### config.mk
export PLATFORM = ihp-sg13g2
export DESIGN_NAME = elevator_scheduler
export DESIGN_NICKNAME = d
export VERILOG_FILES = /design/src/rtl/elevator_scheduler.sv
export SDC_FILE = /design/constraint.sdc
export NUM_CORES = 1
export LEC_CHECK = 0
export ABC_AREA = 0
export BUFFER_PORTS_ARGS = -buffer_cell sg13g2_buf_2
export CAP_MARGIN = 20
export CORE_MARGIN = 20
export CORE_UTILIZATION = 40
export CTS_CLUSTER_SIZE = 4
export DETAILED_ROUTE_END_ITERATION = 8
export HOLD_SLACK_MARGIN = 0.1
export SYNTH_ARGS = -nofsm -noshare
export SYNTH_HDL_FRONTEND = slang
export SYNTH_SLANG_ARGS = --single-unit
### constraint.sdc
create_clock -name Clock -period 4.3 [get_ports Clock]
set_input_delay 0.86 -clock Clock [delete_from_list [all_inputs] [get_ports Clock]]
set_output_delay 0.86 -clock Clock [all_outputs]
set_load 0.01 [all_outputs]
### src/rtl/elevator_scheduler.sv
// elevator_scheduler: N-floor SCAN car controller with travel and door-dwell timing.
// Define DOOR_HOLD_EN to add the DoorHold input that extends the door dwell.
module elevator_scheduler #(
    parameter int unsigned N_FLOORS      = 6,
    parameter int unsigned TRAVEL_CYCLES = 4,
    parameter int unsigned DOOR_CYCLES   = 3
) (
    input  logic                Clock,
    input  logic                Reset,
    input  logic [N_FLOORS-1:0] reqIn,
    input  logic                Stop,
`ifdef DOOR_HOLD_EN
    input  logic                DoorHold,
`endif
    output logic [N_FLOORS-1:0] currentFloor,
    output logic [N_FLOORS-1:0] pending,
    output logic                Up,
    output logic                Down,
    output logic                Moving,
    output logic                DoorOpen
);

    localparam int unsigned CMAX = (TRAVEL_CYCLES > DOOR_CYCLES) ? TRAVEL_CYCLES : DOOR_CYCLES;
    localparam int unsigned CW   = $clog2(CMAX + 1);
    localparam logic [CW-1:0] TLOAD = CW'(TRAVEL_CYCLES - 1);
    localparam logic [CW-1:0] DLOAD = CW'(DOOR_CYCLES - 1);

    typedef enum logic [1:0] {StIdle, StMoveUp, StMoveDown, StDoorOpen} state_e;

    state_e              state_q, state_d;
    logic [N_FLOORS-1:0] floor_q, floor_d;
    logic [N_FLOORS-1:0] req_q, req_d;
    logic                up_q, up_d;
    logic [CW-1:0]       tcnt_q, tcnt_d;
    logic [CW-1:0]       dcnt_q, dcnt_d;
    logic                moving_q, door_q;

    logic [N_FLOORS-1:0] pend, clr, below_mask, above_mask;
    logic                above, below, here, ahead, behind, hold;

`ifdef DOOR_HOLD_EN
    assign hold = DoorHold;
`else
    assign hold = 1'b0;
`endif

    always_comb begin
        pend       = req_q | reqIn;
        below_mask = floor_q - N_FLOORS'(1);
        above_mask = ~(floor_q | below_mask);
        above      = |(pend & above_mask);
        below      = |(pend & below_mask);
        here       = |(pend & floor_q);
        ahead      = up_q ? above : below;
        behind     = up_q ? below : above;

        state_d = state_q;
        floor_d = floor_q;
        up_d    = up_q;
        tcnt_d  = tcnt_q;
        dcnt_d  = dcnt_q;

        unique case (state_q)
            StIdle: begin
                if (!Stop) begin
                    if (here) begin
                        state_d = StDoorOpen;
                        dcnt_d  = DLOAD;
                    end else if (ahead) begin
                        state_d = up_q ? StMoveUp : StMoveDown;
                        tcnt_d  = TLOAD;
                    end else if (behind) begin
                        state_d = up_q ? StMoveDown : StMoveUp;
                        up_d    = ~up_q;
                        tcnt_d  = TLOAD;
                    end
                end
            end
            StMoveUp, StMoveDown: begin
                if (!Stop) begin
                    if (tcnt_q == '0) begin
                        floor_d = (state_q == StMoveUp) ? (floor_q << 1) : (floor_q >> 1);
                        // A call raised on the arrival edge for the new floor still stops the car.
                        if (|(pend & floor_d)) begin
                            state_d = StDoorOpen;
                            dcnt_d  = DLOAD;
                        end else begin
                            tcnt_d = TLOAD;
                        end
                    end else begin
                        tcnt_d = tcnt_q - CW'(1);
                    end
                end
            end
            StDoorOpen: begin
                if (!Stop) begin
                    if (here || hold) begin
                        dcnt_d = DLOAD;
                    end else if (dcnt_q != '0) begin
                        dcnt_d = dcnt_q - CW'(1);
                    end else if (ahead) begin
                        state_d = up_q ? StMoveUp : StMoveDown;
                        tcnt_d  = TLOAD;
                    end else if (behind) begin
                        state_d = up_q ? StMoveDown : StMoveUp;
                        up_d    = ~up_q;
                        tcnt_d  = TLOAD;
                    end else begin
                        state_d = StIdle;
                    end
                end
            end
            default: state_d = StIdle;
        endcase

        // Calls for the floor the door is (or stays) open at are served immediately.
        clr   = (state_d == StDoorOpen) ? floor_d : '0;
        req_d = pend & ~clr;
    end

    always_ff @(posedge Clock or negedge Reset) begin
        if (!Reset) begin
            state_q  <= StIdle;
            floor_q  <= N_FLOORS'(1);
            req_q    <= '0;
            up_q     <= 1'b1;
            tcnt_q   <= '0;
            dcnt_q   <= '0;
            moving_q <= 1'b0;
            door_q   <= 1'b0;
        end else begin
            state_q  <= state_d;
            floor_q  <= floor_d;
            req_q    <= req_d;
            up_q     <= up_d;
            tcnt_q   <= tcnt_d;
            dcnt_q   <= dcnt_d;
            moving_q <= (state_d == StMoveUp) || (state_d == StMoveDown);
            door_q   <= (state_d == StDoorOpen);
        end
    end

    assign currentFloor = floor_q;
    assign pending      = req_q;
    assign Up           = up_q;
    assign Down         = ~up_q;
    assign Moving       = moving_q;
    assign DoorOpen     = door_q;

endmodule

==> results of run 1 <==
cell usage after synthesis (3+ instances only):
library cell / instances / area share, %
a21oi_1: 17 / 5.1
mux2_1: 5 / 3.0
buf_4: 5 / 2.4
nand4_1: 3 / 1.1
and3_1: 3 / 1.3
nand3_1: 9 / 2.7
nand2_1: 12 / 2.9
nor3_1: 8 / 2.4
inv_1: 16 / 2.9
nand2b_1: 3 / 0.90
and2_1: 4 / 1.2
a221oi_1: 6 / 2.9
buf_8: 4 / 3.1
dfrbpq_1: 23 / 37
or2_1: 7 / 2.1
nor2b_1: 6 / 1.8
nor2_1: 22 / 5.3
o21ai_1: 19 / 5.7
a21o_1: 5 / 2.1
a22oi_1: 18 / 6.4
state kept, by name, indices dropped and copies added, names as in the netlist:
name / cells
currentFloor: 6
Up: 1
state_q: 2
DoorOpen: 1
pending: 6
dcnt_q: 3
tcnt_q: 3
Moving: 1
worst register-to-register path: cells and delay by family (launching register included):
| family | cells | stage delay [ns] |
|---|---|---|
| AO/OA/AOI/OAI | 2 | 0.64 |
| XOR/XNOR | 1 | 0.12 |
| buffers and inverters | 1 | 0.20 |
| flip-flops | 1 | 0.26 |
| multiplexers | 1 | 0.21 |
| AND/OR/NAND/NOR | 3 | 0.54 |
cell families (layout without fill, tap and decap cells):
group                     after synthesis  in the layout
xor gates and xnor gates                2              2
muxes                                   6              6
buffers and inverters                  28             59
and+or+nand+nor                        89             89
AOI/OAI and AO/OA                      65             65
DFF                                    23             23
final timing paths:
path,depth (start not counted),to,slack [ns],start
min reg2reg,2,dcnt_q[2]$_DFFE_PN0P_,0.29,dcnt_q[2]$_DFFE_PN0P_
min,2,dcnt_q[2]$_DFFE_PN0P_,0.29,dcnt_q[2]$_DFFE_PN0P_
min in group asynchronous,1,dcnt_q[2]$_DFFE_PN0P_,0.87,Reset
max in group asynchronous,3,currentFloor[2]$_DFF_PN0_,2.96,Reset
max reg2reg,8,Moving$_DFF_PN0_,2.20,state_q[0]$_DFF_PN0_
max,8,Moving$_DFF_PN0_,1.95,reqIn[5]
power groups by stage:
stage               sequential, mW  clock [mW]  combinational (mW)
floorplan                    0.386           0               0.271
global placement             0.392           0               0.342
detailed placement           0.392           0               0.341
CTS                          0.389      0.0924               0.343
global route                 0.395      0.0991               0.386
finish                       0.390      0.0899               0.346
metal layers:
layer / GRT usage [%] / vias up
Metal5: 0 / -
Metal4: 0 / 0
Metal3: 8.92 / 34
Metal2: 13.0 / 744
Metal1: - / 836
area by class of cell:
cell class / count / area [sq um]
fill: 474 / 3990
timing repair buffer: 37 / 312
clock inverter: 1 / 5.44
clock buffer: 5 / 72.6
sequential: 23 / 1130
multi-input combinational: 162 / 1630
inverter: 16 / 87.1
==> flow_metrics.tcl, run 1 <==
set metrics [dict create \
    grt_use_total_pct 5.36 \
    synth_comb_area_leader "simple AND/OR/NAND/NOR gates" \
    end_kind "flop" \
    place.gp.congestion 0.485 \
    yosys.area_share.simple_pct 27.0 \
    diodes 0 \
    cts_tree "built" \
    critPathBufInv 1 \
    cts_resized 0 \
    max_slew.worst_pin.slew_ns 0.569 \
    highest_layer "Metal4" \
    numCtsBuffers 5 \
    min_period_ns 2.35 \
    dpl_worst_slack_ns 1.80 \
    drtIter0Drc 97 \
    die_area_sq_mm 0.0162 \
    worstSetupPathType "input pin to flop" \
    finalClockSkew_ns 0.00673 \
    vias 1614 \
    syn_avg_cell_area_sq_um 14.3 \
    antenna_found_initial 0 \
    worstHoldPathType "flop to flop" \
    finalNonFillerCells 244 \
    fin_crit_sh_pct 54.6 \
    slowest_delay_ns 0.55 \
    holdBufCountCts 0 \
    cp_slowest_cell "a221oi_1" \
    cp_top_family "compound AO/OA/AOI/OAI gates" \
    final_common_cell "buf_2" \
    setup_viol_count_final 0 \
    rows 22 \
    synth_compound_area_share_pct 22.2 \
    drv_cap 0 \
    cp_max_fo 7 \
    p_clk_share_pct 10.9 \
    yosysSeqAreaShare_pct 37.1 \
    start_kind "input pin" \
    h-tree-depth 2 \
    root_buffer "buf_4" \
    clk_latency_ns 0.19 \
    crit_arrival_ns 2.42 \
    hold_ws_ns 0.288 \
    drc 0 \
    pwr-share-seq_pct 47.2 \
    initial_core_util_pct 42.0 \
    path_cells "buf_2 > nor2_1 > o21ai_1 > a221oi_1 > nand4_1 > a221oi_1 > nor2_2 > xor2_1" \
    p_per_area_mw_per_mm2 255 \
    area_delta_synth_final_pct 6.58 \
    syn-cell-area_sq_mm 0.00304 \
    first_global_vias 1630 \
    irDropWorstVdd_v 0.00263 \
    finalWirelength_um 6070 \
    drive_above_1_share_pct 15.6 \
    dp_hpwl_um 4790 \
    routedWlPerCell_um 24.9 \
    dp_cells 238 \
    synth_xor_area_share_pct 0.957 \
    worst_slack_ns 1.95 \
    fmax_ghz 0.426 \
    crit_top_cell "a221oi_1" \
    yosys-mux-area-fraction_pct 3.65 \
    clk_pin_slew_worst_paths_ns 0.04 \
    status "complete, no violations" \
    fin_area_sq_mm 0.00324 \
    fp.dieH_um 127 \
    power_mw 0.826 \
    yosys_warnings 1 \
    grt_pass1_wl_um 9730 \
    grt_overflow 0 \
    hold_viol 0 \
    comb_power_share_pct 41.9 \
    wl_metal4_um 185 \
    io_buffers 24 \
    switching_power_mw 0.290 \
    grt_start_max_net_pins 9 \
    synth-seq-cells 23 \
    drt-pass1-iter-count 4 \
    cts.sinks 23 \
    wl_metal3_um 2860 \
    synth_cell_types 35 \
    nWellTaps 0 \
    swShare_pct 35.2 \
    clock_path_buffers 2 \
    die_x_um 127 \
    core_sq_mm 0.00722 \
    syn-num-nets 222 \
    synth_ff_type "dfrbpq_1" \
    io_pins 25 \
    rsz0062_at_grt "false" \
    cts_setup_buffers 0 \
    viasPerCell 6.61 \
    most-common-layout-cells "buf_2 (24), dfrbpq_1 (23), nor2_1 (22), o21ai_1 (19), a22oi_1 (18)" \
    ant_nets 0 \
    metal2Wirelength_um 3030 \
    power_leakage_nw 256 \
    dpl_cell_area_sq_mm 0.00316 \
    drv_fanout 0 \
    fin_util_pct 44.8 \
    drv_slew 0 \
    finalSetupTns_ns 0 \
    required_ns 4.37 \
    syn_inst 213 \
    max-slew-margin-rel_pct 77.3 \
    p_int_mw 0.535 \
    nNetsFinal 254 \
]
No activity file was read; power rests on OpenSTA's default activity.
==> run 2: changes to the inputs <==
==> constraint.sdc (replaced) <==
create_clock -name Clock -period 2.22 [get_ports Clock]
set_input_delay 0.444 -clock Clock [delete_from_list [all_inputs] [get_ports Clock]]
set_output_delay 0.444 -clock Clock [all_outputs]
set_load 0.01 [all_outputs]
==> run 2 against run 1 <==
Effect of this change: core utilization is 0.30 points higher; critical path depth increased by 1; clock power is 100% higher; non-clock buffer count rose by 3; highest routed layer is now Metal5; via count increased by 4.2%; clock skew up 0.0056 ns; count of clock-buffer cells in the layout unchanged; sequential share of layout area fell by 0.23 points; combinational power grew 98%; cell area up 0.67%.
==> flow_metrics.tcl, run 2 (same netlist as run 1, synthesis figures left out) <==
set metrics [dict create \
    status "complete, no violations" \
    metal2Wirelength_um 3120 \
    p_per_area_mw_per_mm2 497 \
    path_cells "buf_1 > nor2b_2 > a21oi_1 > a221oi_1 > nand4_1 > and3_1 > o21ai_1 > buf_1 > a21oi_1" \
    cts_resized 0 \
    cts_tree "built" \
    drc 0 \
    wl_metal4_um 163 \
    rows 22 \
    end_kind "flop" \
    die_area_sq_mm 0.0162 \
    max_slew.worst_pin.slew_ns 0.340 \
    drtIter0Drc 149 \
    hold_viol 0 \
    nWellTaps 0 \
    final_common_cell "buf_2" \
    antenna_found_initial 0 \
    initial_core_util_pct 42.0 \
    dp_hpwl_um 4900 \
    worstHoldPathType "flop to flop" \
    min_path_cells 2 \
    core_sq_mm 0.00722 \
    grt_overflow 0 \
    r2r-start "currentFloor[0]$_DFF_PN1_" \
    h-tree-depth 2 \
    diodes 0 \
    worstSetupPathType "flop to flop" \
    fmax_ghz 0.548 \
    irDropWorstVdd_v 0.00458 \
    routedWlPerCell_um 25.2 \
    grt_pass1_wl_um 9690 \
    clock_path_buffers 2 \
    nNetsFinal 257 \
    root_buffer "buf_4" \
    finalWirelength_um 6240 \
    clk_latency_ns 0.20 \
    min_period_ns 1.82 \
    worstHoldEndpoint "dcnt_q[2]$_DFFE_PN0P_" \
    finalClockSkew_ns 0.0124 \
    drive_above_1_share_pct 15.4 \
    clk_pin_slew_worst_paths_ns 0.04 \
    first_global_vias 1593 \
    timing.rr.end "pending[0]$_DFF_PN0_" \
    holdBufCountCts 0 \
    place.gp.congestion 0.492 \
    slowest_delay_ns 0.27 \
    area_delta_synth_final_pct 7.29 \
    max-slew-margin-rel_pct 86.4 \
    viasPerCell 6.81 \
    setup_viol_count_final 0 \
    fin_crit_sh_pct 82.2 \
    io_buffers 24 \
    dpl_worst_slack_ns 0.199 \
    start_kind "flop" \
    drt-pass1-iter-count 4 \
    worst_slack_ns 0.395 \
    crit_arrival_ns 1.90 \
    worstRegToRegCells 9 \
    numCtsBuffers 5 \
    required_ns 2.30 \
    rsz0062_at_grt "false" \
    vias 1681 \
    r2r_slack_ns 0.40 \
    power_leakage_nw 258 \
    io_pins 25 \
    grt_use_total_pct 5.43 \
    drv_slew 0 \
    cp_max_fo 5 \
    hp-start "dcnt_q[2]$_DFFE_PN0P_" \
    finalSetupTns_ns 0 \
    cts_setup_buffers 0 \
    die_x_um 127 \
    drv_fanout 0 \
    wl_metal3_um 2930 \
    cts.sinks 23 \
    most-common-layout-cells "buf_2 (24), dfrbpq_1 (23), nor2_1 (22), o21ai_1 (19), a22oi_1 (18)" \
    cp_slowest_cell "nand4_1" \
    drv_cap 0 \
    ant_nets 0 \
    fp.dieH_um 127 \
    grt_start_max_net_pins 9 \
]
==> run 2: how the worst max path moves through the flow <==
stage / to / depth (start not counted) / start
detailed placement: pending[3]$_DFF_PN0_ / 9 / reqIn[5]
global placement: pending[0]$_DFF_PN0_ / 9 / reqIn[5]
finish: pending[0]$_DFF_PN0_ / 9 / currentFloor[0]$_DFF_PN1_
CTS: pending[0]$_DFF_PN0_ / 9 / currentFloor[0]$_DFF_PN1_
floorplan: Moving$_DFF_PN0_ / 8 / reqIn[5]
global route: pending[0]$_DFF_PN0_ / 9 / currentFloor[0]$_DFF_PN1_
==> run 2: layer usage <==
metal	share of wire, %	track usage (%)	up-vias
Metal1	-	-	845
Metal2	50	13.1	776
Metal3	47	9.05	56
Metal4	2.6	0.0887	4
Metal5	0.30	0	-
==> run 2: report_power, final <==
group / switching, mW / internal (mW) / total [mW]
combinational: 0.404 / 0.280 / 0.685
clock: 0.0977 / 0.0846 / 0.182
sequential: 0.0725 / 0.680 / 0.753
total: 0.575 / 1.04 / 1.62
==> run 2: final cells by class <==
cell class	count	area [sq um]
Fill cell	459	3970
Clock inverter	1	5.44
Sequential cell	23	1130
Timing Repair Buffer	40	334
Inverter	16	87.1
Clock buffer	5	72.6
Multi-Input combinational cell	162	1630
==> run 2: critical path, delay by kind of cell (launching register included) <==
| family | cells | cell delay (ns) |
|---|---|---|
| compound gates | 4 | 0.53 |
| buf+inv | 2 | 0.37 |
| flops | 1 | 0.24 |
| simple gates | 3 | 0.57 |
==> run 2: metrics by stage <==
stage	cell area [sq um]	hold slack [ns]	power [mW]	std cells	utilization, %
floorplan	3040	0.254	1.27	213	-
detailed placement	3180	0.270	1.43	241	44.0
global placement	3180	0.267	1.43	241	44.0
finish	3260	0.279	1.62	247	45.1
global route	3260	0.299	1.71	247	45.1
CTS	3260	0.283	1.62	247	45.1
==> run 3: changes to the inputs <==
--- a/config.mk
+++ b/config.mk
@@ -5,7 +5,7 @@
 export SDC_FILE = /design/constraint.sdc
 export NUM_CORES = 1
 export LEC_CHECK = 0
-export ABC_AREA = 0
+export ABC_AREA = 1
 export BUFFER_PORTS_ARGS = -buffer_cell sg13g2_buf_2
 export CAP_MARGIN = 20
 export CORE_MARGIN = 20
==> constraint.sdc (replaced) <==
create_clock -name Clock -period 1.75 [get_ports Clock]
set_input_delay 0.35 -clock Clock [delete_from_list [all_inputs] [get_ports Clock]]
set_output_delay 0.35 -clock Clock [all_outputs]
set_load 0.01 [all_outputs]
==> run 3 against run 2 <==
Effect of this change: critical path depth up 3; non-clock buffer count down 11; clock power up 20%; sequential power up 47%; combinational power up 31%; critical path type unchanged; first-iteration DRC count down 74%; final cell count down 4.0%; largest cell class unchanged; die area down 8.3%; total power up 37%; synthesized area down 12%.
==> flow_metrics.tcl, run 3 <==
set metrics [dict create \
    p_per_area_mw_per_mm2 745 \
    initial_core_util_pct 43.6 \
    slowest_delay_ns 0.19 \
    cts_setup_buffers 0 \
    yosysSeqAreaShare_pct 42.2 \
    drv_cap 0 \
    setup_viol_count_final 0 \
    crit_top_cell "o21ai_1" \
    r2r_slack_ns 0.24 \
    area_delta_synth_final_pct 11.5 \
    diodes 0 \
    clk_latency_ns 0.19 \
    cts_resized 0 \
    finalWirelength_um 4850 \
    grt_pass1_wl_um 7980 \
    end_kind "flop" \
    synth_ff_type "dfrbpq_1" \
    clk_pin_slew_worst_paths_ns 0.04 \
    yosys_warnings 1 \
    vias 1340 \
    crit_arrival_ns 1.58 \
    viasPerCell 5.65 \
    status "complete, no violations" \
    finalClockSkew_ns 0.00173 \
    io_pins 25 \
    drt-pass1-iter-count 4 \
    synth_cell_types 23 \
    cp_max_fo 8 \
    syn-cell-area_sq_mm 0.00267 \
    synth-seq-cells 23 \
    fin_util_pct 48.6 \
    io_buffers 24 \
    cp_slowest_cell "dfrbpq_1" \
    clock_path_buffers 2 \
    antenna_found_initial 0 \
    syn_avg_cell_area_sq_um 13.2 \
    fp.dieH_um 122 \
    syn_inst 203 \
    synth_top_area_share_pct 42.2 \
    drv_slew 0 \
    dpl_cell_area_sq_mm 0.00290 \
    fmax_ghz 0.663 \
    core_sq_mm 0.00613 \
    required_ns 1.83 \
    h-tree-depth 2 \
    start_kind "flop" \
    most-common-layout-cells "nand2_1 (36), nor2_1 (26), buf_2 (24), dfrbpq_1 (23), nor2b_1 (19)" \
    worstRegToRegCells 12 \
    drive_above_1_share_pct 23.6 \
    min_path_cells 2 \
    cts.sinks 23 \
    cts_tree "built" \
    grt_use_total_pct 4.90 \
    fin_crit_sh_pct 86.2 \
    max-slew-margin-rel_pct 90.6 \
    drtIter0Drc 38 \
    drc 0 \
    drv_fanout 0 \
    rows 20 \
    synth_area_leaders "dfrbpq_1 (42%), nand2_1 (9.8%), nor2_1 (7.1%)" \
    max_slew.worst_pin.slew_ns 0.235 \
    irDropWorstVdd_v 0.00532 \
    finalSetupTns_ns 0 \
    hold_viol 0 \
    path_cells "buf_1 > nand2_2 > nand2_1 > o21ai_1 > nor2_1 > nor2_1 > nand2_1 > inv_1 > o21ai_1 > nand3_1 > o21ai_1 > nand2b_1" \
    fin_area_sq_mm 0.00298 \
    grt_overflow 0 \
    nWellTaps 0 \
    worstHoldPathType "flop to flop" \
    min_period_ns 1.51 \
    worstSetupPathType "flop to flop" \
    routedWlPerCell_um 20.5 \
    numCtsBuffers 5 \
    rsz0062_at_grt "false" \
    power_leakage_nw 204 \
    grt_start_max_net_pins 9 \
    place.gp.congestion 0.491 \
    holdBufCountCts 0 \
    syn-num-nets 212 \
    dp_hpwl_um 4000 \
    die_x_um 122 \
    root_buffer "buf_4" \
    synthTopCellsByCount "nand2_1 (36), nor2_1 (26), dfrbpq_1 (23)" \
    first_global_vias 1386 \
    nNetsFinal 247 \
    ant_nets 0 \
    die_area_sq_mm 0.0148 \
    synth_top_area_cell "dfrbpq_1" \
    final_common_cell "nand2_1" \
    synth.most_common_cell "nand2_1" \
]
-- run 3: cell types whose count changed after synthesis, sizes merged, moves of 5 or more --
cell,delta
a221oi,-6
a21o,-5
buf,-11
nand3,+7
nor2b,+13
nor2,+10
or2,-7
mux2,-6
a22oi,-17
nand2,+37
o21ai,-6
-- run 3: area by class of cell --
| type | count | area, sq um |
|---|---|---|
| Clock buffer | 5 | 72.6 |
| Sequential cell | 23 | 1130 |
| Clock inverter | 1 | 5.44 |
| Inverter | 20 | 120 |
| Multi-Input combinational cell | 159 | 1400 |
| Timing Repair Buffer | 29 | 254 |
| Fill cell | 397 | 3150 |
-- run 3: final timing paths --
kind	startpoint	end
max	state_q[0]$_DFF_PN0_	dcnt_q[1]$_DFFE_PN0P_
min	tcnt_q[2]$_DFFE_PN0P_	tcnt_q[2]$_DFFE_PN0P_
max reg2reg	state_q[0]$_DFF_PN0_	dcnt_q[1]$_DFFE_PN0P_
min reg2reg	tcnt_q[2]$_DFFE_PN0P_	tcnt_q[2]$_DFFE_PN0P_
max in group asynchronous	Reset	tcnt_q[1]$_DFFE_PN0P_
min in group asynchronous	Reset	pending[3]$_DFF_PN0_
-- run 3: critical path, delay by kind of cell, from the launching register on --
family                 cells  cell delay [ns]
AND/OR/NAND/NOR            7             0.66
buffers and inverters      2             0.21
flip-flops                 1             0.19
AO/OA/AOI/OAI              3             0.33
-- run 3: metrics by stage --
step           setup WS (ns)  hold WS, ns  instances  total power, mW
5_1_grt               0.0658        0.298        237             2.39
2_1_floorplan          0.458        0.254        203             1.75
3_3_place_gp           0.125        0.265        231             2.01
4_1_cts                0.273        0.282        237             2.24
6_report               0.241        0.279        237             2.22
3_5_place_dp           0.139        0.269        231             2.01
-- run 3: cell families after synthesis --
kind of cell              Yosys count  synth area share (%)
xor gates and xnor gates            2                  1.09
DFF                                23                  42.2
AOI/OAI and AO/OA                  28                  9.57
buffers and inverters              21                  5.36
and+or+nand+nor                   129                  41.8
-- run 3: per-layer routing --
layer,wire [um],GRT usage [%]
Metal3,2230,8.05
Metal2,2570,12.0
Metal5,0,0
Metal4,43,0
-- run 3: report_power, final --
part / switching, mW / internal, mW
sequential: 0.126 / 0.981
clock: 0.111 / 0.107
combinational: 0.531 / 0.367
